$ cat src/rtl/band_sum_pipe.sv
// band_sum_pipe: per-band gain and enable, registered adder tree, saturating output.
// Latency T+2 cycles (T = ceil(log2 N_BANDS)), one sample set per cycle, no backpressure.
// Optional macro BAND_SUM_SAT_CNT_EN adds a 16-bit saturating clip counter port sat_count.
// GAIN_FRAC must be at least 1.
module band_sum_pipe #(
   parameter int unsigned N_BANDS   = 8,
   parameter int unsigned DATA_W    = 16,
   parameter int unsigned GAIN_W    = 8,
   parameter int unsigned GAIN_FRAC = 6,
   parameter int unsigned OUT_W     = 19
) (
   input  logic                        clk,
   input  logic                        rst,
   input  logic                        in_valid,
   input  logic [N_BANDS*DATA_W-1:0]   data_in,
   input  logic [N_BANDS-1:0]          band_en,
   input  logic                        gain_load,
   input  logic [N_BANDS*GAIN_W-1:0]   gain_in,
   input  logic                        sat_clr,
   output logic                        out_valid,
   output logic signed [OUT_W-1:0]     data_out,
   output logic                        sat_flag,
   output logic                        sat_sticky
`ifdef BAND_SUM_SAT_CNT_EN
   ,
   output logic [15:0]                 sat_count
`endif
);

   localparam int unsigned T      = $clog2(N_BANDS);
   localparam int unsigned LEAVES = 1 << T;
   localparam int unsigned P_W    = DATA_W + GAIN_W + 1;
   localparam int unsigned SUM_W  = DATA_W + GAIN_W - GAIN_FRAC + T + 1;
   localparam int unsigned CMP_W  = (SUM_W > OUT_W) ? SUM_W : OUT_W;

   localparam logic signed [GAIN_W-1:0] UNITY = GAIN_W'(1 << GAIN_FRAC);
   localparam logic signed [P_W-1:0]    RND   = P_W'(1 << (GAIN_FRAC - 1));
   localparam logic signed [CMP_W-1:0]  MAX_V = CMP_W'((64'sd1 <<< (OUT_W - 1)) - 64'sd1);
   localparam logic signed [CMP_W-1:0]  MIN_V = CMP_W'(-(64'sd1 <<< (OUT_W - 1)));

   logic [N_BANDS*GAIN_W-1:0]  shadow_q;
   logic [N_BANDS*GAIN_W-1:0]  active_q;
   logic                       pending_q;
   logic                       apply_c;
   logic [N_BANDS*GAIN_W-1:0]  shadow_c;
   logic [N_BANDS*GAIN_W-1:0]  gain_c;

   logic signed [SUM_W-1:0]    leaf_c [N_BANDS];
   logic signed [SUM_W-1:0]    node_q [1:2*LEAVES-1];
   logic [T:0]                 vld_q;

   logic signed [CMP_W-1:0]    root_c;
   logic signed [OUT_W-1:0]    clamp_c;
   logic                       clip_c;

   // Scale one band: full-precision product, round half toward +inf, drop fraction bits
   function automatic logic signed [SUM_W-1:0] scale(input logic signed [DATA_W-1:0] d,
                                                      input logic signed [GAIN_W-1:0] g);
      logic signed [P_W-1:0] p;
      p = P_W'(d) * P_W'(g) + RND;
      return SUM_W'(p >>> GAIN_FRAC);
   endfunction

   // Gain selection: a load coincident with a valid sample lands in shadow and applies at once
   always_comb begin
      apply_c  = in_valid & (pending_q | gain_load);
      shadow_c = gain_load ? gain_in : shadow_q;
      gain_c   = apply_c ? shadow_c : active_q;
   end

   // Shadow/active gain registers; active only changes on a sample boundary
   always_ff @(posedge clk) begin
      if (rst) begin
         shadow_q  <= {N_BANDS{UNITY}};
         active_q  <= {N_BANDS{UNITY}};
         pending_q <= 1'b0;
      end else begin
         shadow_q  <= shadow_c;
         if (apply_c) active_q <= shadow_c;
         pending_q <= apply_c ? 1'b0 : (pending_q | gain_load);
      end
   end

   // Stage 1 combinational leaves: gained, rounded, masked band values
   always_comb begin
      for (int k = 0; k < int'(N_BANDS); k++) begin
         leaf_c[k] = '0;
         if (in_valid && band_en[k])
            leaf_c[k] = scale(data_in[k*DATA_W +: DATA_W], gain_c[k*GAIN_W +: GAIN_W]);
      end
   end

   // Heap-ordered adder tree: leaves at LEAVES.., each parent registers its children's sum
   always_ff @(posedge clk) begin
      if (rst) begin
         for (int n = 1; n < int'(2*LEAVES); n++) node_q[n] <= '0;
         vld_q <= '0;
      end else begin
         vld_q <= {vld_q[T-1:0], in_valid};
         for (int n = 1; n < int'(LEAVES); n++)
            node_q[n] <= node_q[2*n] + node_q[2*n+1];
         for (int i = 0; i < int'(N_BANDS); i++)
            node_q[int'(LEAVES) + i] <= leaf_c[i];
         for (int i = int'(N_BANDS); i < int'(LEAVES); i++)
            node_q[int'(LEAVES) + i] <= '0;
      end
   end

   // Clamp the root sum into the output range
   always_comb begin
      root_c  = CMP_W'(node_q[1]);
      clip_c  = 1'b0;
      clamp_c = OUT_W'(root_c);
      if (root_c > MAX_V) begin
         clamp_c = OUT_W'(MAX_V);
         clip_c  = vld_q[T];
      end else if (root_c < MIN_V) begin
         clamp_c = OUT_W'(MIN_V);
         clip_c  = vld_q[T];
      end
   end

   // Output register: data holds across bubbles, sticky set wins over clear
   always_ff @(posedge clk) begin
      if (rst) begin
         out_valid  <= 1'b0;
         data_out   <= '0;
         sat_flag   <= 1'b0;
         sat_sticky <= 1'b0;
      end else begin
         out_valid  <= vld_q[T];
         sat_flag   <= clip_c;
         if (vld_q[T]) data_out <= clamp_c;
         sat_sticky <= clip_c | (sat_sticky & ~sat_clr);
      end
   end

`ifdef BAND_SUM_SAT_CNT_EN
   // Saturating clip counter; a clip coincident with sat_clr restarts the count at 1
   always_ff @(posedge clk) begin
      if (rst) begin
         sat_count <= '0;
      end else if (clip_c) begin
         if (sat_clr)                    sat_count <= 16'd1;
         else if (sat_count != 16'hFFFF) sat_count <= sat_count + 16'd1;
      end else if (sat_clr) begin
         sat_count <= '0;
      end
   end
`endif

endmodule

$ cat config.mk
export PLATFORM = ihp-sg13g2
export DESIGN_NAME = band_sum_pipe
export DESIGN_NICKNAME = d
export VERILOG_FILES = /design/src/rtl/band_sum_pipe.sv
export SDC_FILE = /design/constraint.sdc
export NUM_CORES = 2
export LEC_CHECK = 0
export BUFFER_PORTS_ARGS = -buffer_cell sg13g2_buf_4
export CAP_MARGIN = 40
export CORE_MARGIN = 24
export CORE_UTILIZATION = 40
export CTS_CLUSTER_SIZE = 6
export DETAILED_ROUTE_END_ITERATION = 12
export GPL_ROUTABILITY_DRIVEN = 0
export PLACE_DENSITY = 0.61
export SLEW_MARGIN = 25
export SYNTH_ARGS = -nofsm -noshare
export SYNTH_HDL_FRONTEND = slang
export SYNTH_SLANG_ARGS = --single-unit
$ cat constraint.sdc
create_clock -name clk -period 11.1 [get_ports clk]
set_input_delay 0 -clock clk [delete_from_list [all_inputs] [get_ports clk]]
set_output_delay 0 -clock clk [all_outputs]
set_load 0.02 [all_outputs]
Word level (Yosys, flattened, before mapping)
Memories as Yosys holds them, arrays and structs flattened.
Index checks and enable logic that the tools add are counted.
- add/subtract/negate cells: 15
- multipliers: 8
- $lt $le $gt $ge: 2
- mux-type cells: 32
- bitwise gates (word level): 20
- reduce and logical (&&, ||, !) cells: 9
- operators with widths (kind ; number):
    $mux 22 ; 23
    $add 24x7->25 const B ; 8
    $mul 16x8->24 ; 8
    $add 22x22->22 ; 7
    $mux 64 ; 2
    $mux 19 ; 2
    $gt 22x19->1 const B ; 1
    $lt 22x19->1 const B ; 1
    $or 1x1->1 ; 17
    $logic_and 1x1->1 ; 8
    $mux 1 ; 5
    $and 1x1->1 ; 2
    $reduce_or 2->1 ; 1
    $not 1->1 ; 1
- flip-flop bits (word level): 155
- bits in writable memories: 330
- input bits: 205
- output and inout bits: 22
- word-level logic and storage cells: 95
- memories: 1
- memory list (memory ; words ; bits a word ; rd ports ; clocked after memory_dff ; wr ports ; line ; RTL):
    node_q ; 15 ; 22 ; 15 ; 0 ; 15 ; 49 ; logic signed [SUM_W-1:0] node_q [1:2*LEAVES-1];

Depth between registers and ports, before layout
- depth after elaboration: 7
- depth in mapped cells: 44

Least setup slack after synthesis
OpenSTA, ideal clock, no wires.
- path type: register -> register
- from: register pending_q
- to: register, netlist name node_q[0][219]
- arrival: 4.217 ns
- path slack: 6.744 ns
- stages on the path, launching flop included: 41
- cells stage by stage: dfrbpq_1 -> buf_16 -> buf_16 -> nand3b_1 -> a21oi_2 -> nor3_2 -> buf_8 -> mux2_1 -> a221oi_1 -> a21oi_2 -> or2_1 -> buf_8 -> xnor2_1 -> mux2_1 -> or3_1 -> buf_1 -> a221oi_1 -> a221oi_1 -> [... 5 more ...] -> a21o_1 -> buf_4 -> a22oi_1 -> a21o_1 -> buf_8 -> a21oi_2 -> o21ai_1 -> a22oi_1 -> buf_4 -> nand4_1 -> nand4_1 -> buf_4 -> nand2_2 -> a22oi_1 -> or3_1 -> buf_4 -> a221oi_1 -> a221oi_1
- RTL lines (item ; line ; RTL):
    start, declared ; 43 ; logic pending_q;
    start signal, assigned ; 80 ; pending_q <= apply_c ? 1'b0 : (pending_q | gain_load);

==> results by stage <==
Outcome:
- The run finished, with violations left.
- The checks that failed: fanout limit.

Logic synthesis:
- After synthesis, the most frequently instantiated cells are sg13g2_xnor2_1 (1396), sg13g2_nand2_1 (1374), sg13g2_nor2_1 (1120), sg13g2_o21ai_1 (1054), sg13g2_buf_1 (874).
- The cell area after technology mapping is 0.123 mm².
- After synthesis the netlist holds a flip-flop and latch count of 445.
- Of the post-synthesis cell area, the dominant cell type holds 0.177.
- The share of the Yosys chip area taken by registers is 0.177.
- The leading area contributor after synthesis is sg13g2_dfrbpq_1.
- The number of standard cells after synthesis is 10662.
- The most used flip-flop cell after synthesis is sg13g2_dfrbpq_1.
- The number of different library cells in the post-synthesis netlist is 42.
- The dominant cell by count in the synthesized netlist is sg13g2_xnor2_1.
- The synthesized area per cell is 11.6 µm².
- In the post-synthesis netlist, the biggest area contributors are sg13g2_dfrbpq_1 (18%), sg13g2_xnor2_1 (16%), sg13g2_nand2_1 (8.1%).
- The number of warnings printed during yosys synthesis is 2.

Clocking:
- The clock tree root buffer cell is sg13g2_buf_16.
- The clock transition at the registers of the reported paths is approximately 0.030 ns.
- For the worst-skew pair, the clock arrives at the later sink with an insertion delay of about 0.36 ns.
- TritonCTS created 92 clock buffers.
- The clock net in this run drives a total of 445 sinks.
- Once the clock tree was built, the setup fixing pass inserted 0 buffers.
- The H-tree level count is 4.
- The number of buffers on the longest clock path is 3.
- The number of hold buffers added after cts is 80.
- Once the clock tree was built, the resizer swapped 0 gates to a different size.
- The CTS tree is done.

Floorplanning:
- The floorplan step set the die width to around 600 µm.
- The floorplan has 146 rows.
- The initial utilization of the core area, before any placement, comes to 0.402.
- In this run the vertical extent of the chip is roughly 600 µm.
- The area of the core is around 0.31 mm².
- between 200 and 250 I/O pins were placed.
- The flow inserted 0 tap cells.
- The overall die area is around 0.36 mm².

STA:
- For the pin with the worst max-slew slack, the measured transition is 0.747 ns.
- The share of the clock period used by the worst path after layout is 0.542.
- The number of pins with negative max-slew slack in the final report is 0.
- Based on the critical path, the design can be clocked at up to 0.166 GHz.
- The worst slack on hold paths is roughly 0.14 ns.
- The number of max-fanout violations in the final report came to 2.
- The relative slew slack is 0.702.
- The clock period minus final worst setup slack is 6.02 ns.
- Setup repair after global routing left no endpoint under its margin.
- Setup slack on the critical path of the routed design comes to 5.08 ns.
- The summed negative setup slack over all endpoints is 0 ns.
- Across the routed clock network, the largest skew measured is roughly 0.022 ns.
- The final number of setup-violating endpoints is 0.
- The final hold violation count is 0.

Placed design:
- Detailed placement finished with a half-perimeter wire length of 226000 µm.
- Before CTS, the worst setup slack after placement is ~5.1 ns.
- The number of instances in the placed design is 10563.
- The total of buffers placed on input and output ports is 226.
- The placed instances occupy a cell area of 0.121 mm².

Min path:
- The class of the tightest hold or removal check is input pin to flop.
- The start point of the worst hold path is in_valid.
- The cell depth of the worst hold path is 5.

Finish:
- Summing all non-filler instances in the final layout gives an area of around 0.13 mm².
- The share of post-route cells with drive strength above 1 is 0.0415.
- The flip-flop and latch area is 0.0218 mm².
- The multi-input combinational cells in the finished layout cover a total of around 0.088 mm².
- The net count of the finished layout is 10943.
- The final standard cell utilization of the core is 0.415.
- The synthesis-to-layout area growth is 3.06%.
- The final cell count without fillers is ~11000.
- The layout has 19774 filler cells.

Worst setup path:
- Along the worst path, the maximum fanout reaches 8.
- The number of buffer and inverter instances along the worst setup path is 3.
- The stage delay of the slowest cell on the critical path is about 0.39 ns.
- The worst setup path startpoint is pending_q.
- The cell that appears most often on the critical path is sg13g2_a221oi_1.
- The worst setup path is of the flop to flop kind.
- The worst setup path is captured at a flop.
- At the worst endpoint, the arrival time is between 6 and 7 ns.
- In this run the critical register-to-register path is launched from pending_q.
- The number of cells on the worst reg-to-reg path is 30.
- The endpoint required time on the critical path is 11.32 ns.
- For flop-to-flop paths, the worst setup slack is roughly 5.1 ns.
- STA classifies the critical path startpoint as a flop.
- The depth of the critical timing path with buffers and inverters included is 30.
- The kind of cell with the highest combined delay along the critical path is compound AO/OA/AOI/OAI gates.
- On the critical path, the stage with the largest delay is an instance of sg13g2_a221oi_1.

Detailed routing:
- After detailed routing, the number of remaining DRC violations is 0.
- The detailed router finished its first iteration with 4120 violations.
- The routed layout has ~67000 vias.
- The remaining antenna violation count after routing is 0.
- The first-pass detailed-route iteration total is 6.
- The routed wirelength normalized by instance count is approximately 25 µm.
- The detailed-route vias per instance is a little over 6.
- The final wirelength is 272000 µm.

Global route:
- The first-pass GRT wire length is 418000 µm.
- The largest net degree at the start of global routing is 17.
- The initial antenna violation count came to 5.
- In the global route stage, overall resource usage came out at 0.0933.
- The leftover overflow at the end of global routing is 0.
- The via count of the first global-routing pass is 63419.

Power and ir drop:
- The overall power of the completed layout is roughly 9.1 mW.
- Summed over all cells, the static leakage comes to 11700 nW.
- VDD sags by at most about 0.0041 V.
- The power density normalized to cell area is about 70 mW/mm².

Flow run:
- The count of max-cap constraint violations is 0.
## worst min-delay path, cell delays in order
cell and delay (ns):
sg13g2_buf_4 0.07, sg13g2_buf_1 0.13, sg13g2_or2_2 0.16, sg13g2_o21ai_1 0.05, sg13g2_nor3_1 0.04
## power by group
part / internal, mW / switching (mW)
Clock: 1.27 / 0.605
Sequential: 2.51 / 0.137
Combinational: 1.91 / 2.68
Total: 5.69 / 3.43
## state kept, by name (all words and copies together), names as in the netlist
signal      cells
pending_q       1
sat_sticky      1
active_q       64
sat_flag        1
vld_q           4
out_valid       1
node_q        290
shadow_q       64
data_out       19
## cells by family after synthesis
kind of cell,share of synthesized area
AND/OR/NAND/NOR,0.290
other,0.0000589
multiplexers,0.00619
AO/OA/AOI/OAI,0.200
buffers and inverters,0.112
flip-flops,0.177
XOR/XNOR,0.215
## per-layer routing
layer | global-route usage | up-vias | wire length, µm
Metal3 | 0.146 | 2084 | 114000
Metal5 | 0 | - | 97
Metal1 | - | 34590 | -
Metal2 | 0.233 | 29901 | 145000
Metal4 | 0.00271 | 18 | 12400
## cell type report
| cell class | instances | area share |
|---|---|---|
| flip-flops and latches | 445 | 0.172 |
| clock inverters | 2 | 0.000129 |
| clock buffers | 97 | 0.0347 |
| tie cells | 445 | 0.0254 |
| repair buffers | 790 | 0.0639 |
| diodes | 9 | 0.000386 |
| inverters | 319 | 0.0137 |
| multi-input cells | 8645 | 0.690 |
## cell usage in the layout (no fill, tap or decap), types with 50 or more instances in the layout
cell type,synthesis,routed
sg13g2_a21o_1,297,297
sg13g2_a21oi_1,808,808
sg13g2_a21oi_2,50,50
sg13g2_a221oi_1,98,98
sg13g2_a22oi_1,169,169
sg13g2_and2_1,199,199
sg13g2_buf_1,874,483
sg13g2_buf_16,24,97
sg13g2_buf_4,88,226
sg13g2_dfrbpq_1,445,445
sg13g2_dlygate4sd3_1,0,81
sg13g2_inv_1,318,319
sg13g2_nand2_1,1374,1374
sg13g2_nand2b_1,349,349
sg13g2_nand3_1,235,235
sg13g2_nand4_1,134,134
sg13g2_nor2_1,1120,1120
sg13g2_nor2b_1,255,255
sg13g2_nor3_1,165,165
sg13g2_o21ai_1,1054,1054
sg13g2_or2_1,224,224
sg13g2_tiehi,1,445
sg13g2_xnor2_1,1396,1396
sg13g2_xor2_1,429,429
## final timing paths
path,end
worst max-delay path,node_q[0][263]
worst min-delay path,active_q[9]
worst max register to register,node_q[0][263]
worst min register to register,vld_q[2]
Power figures use the tool's default switching activity.
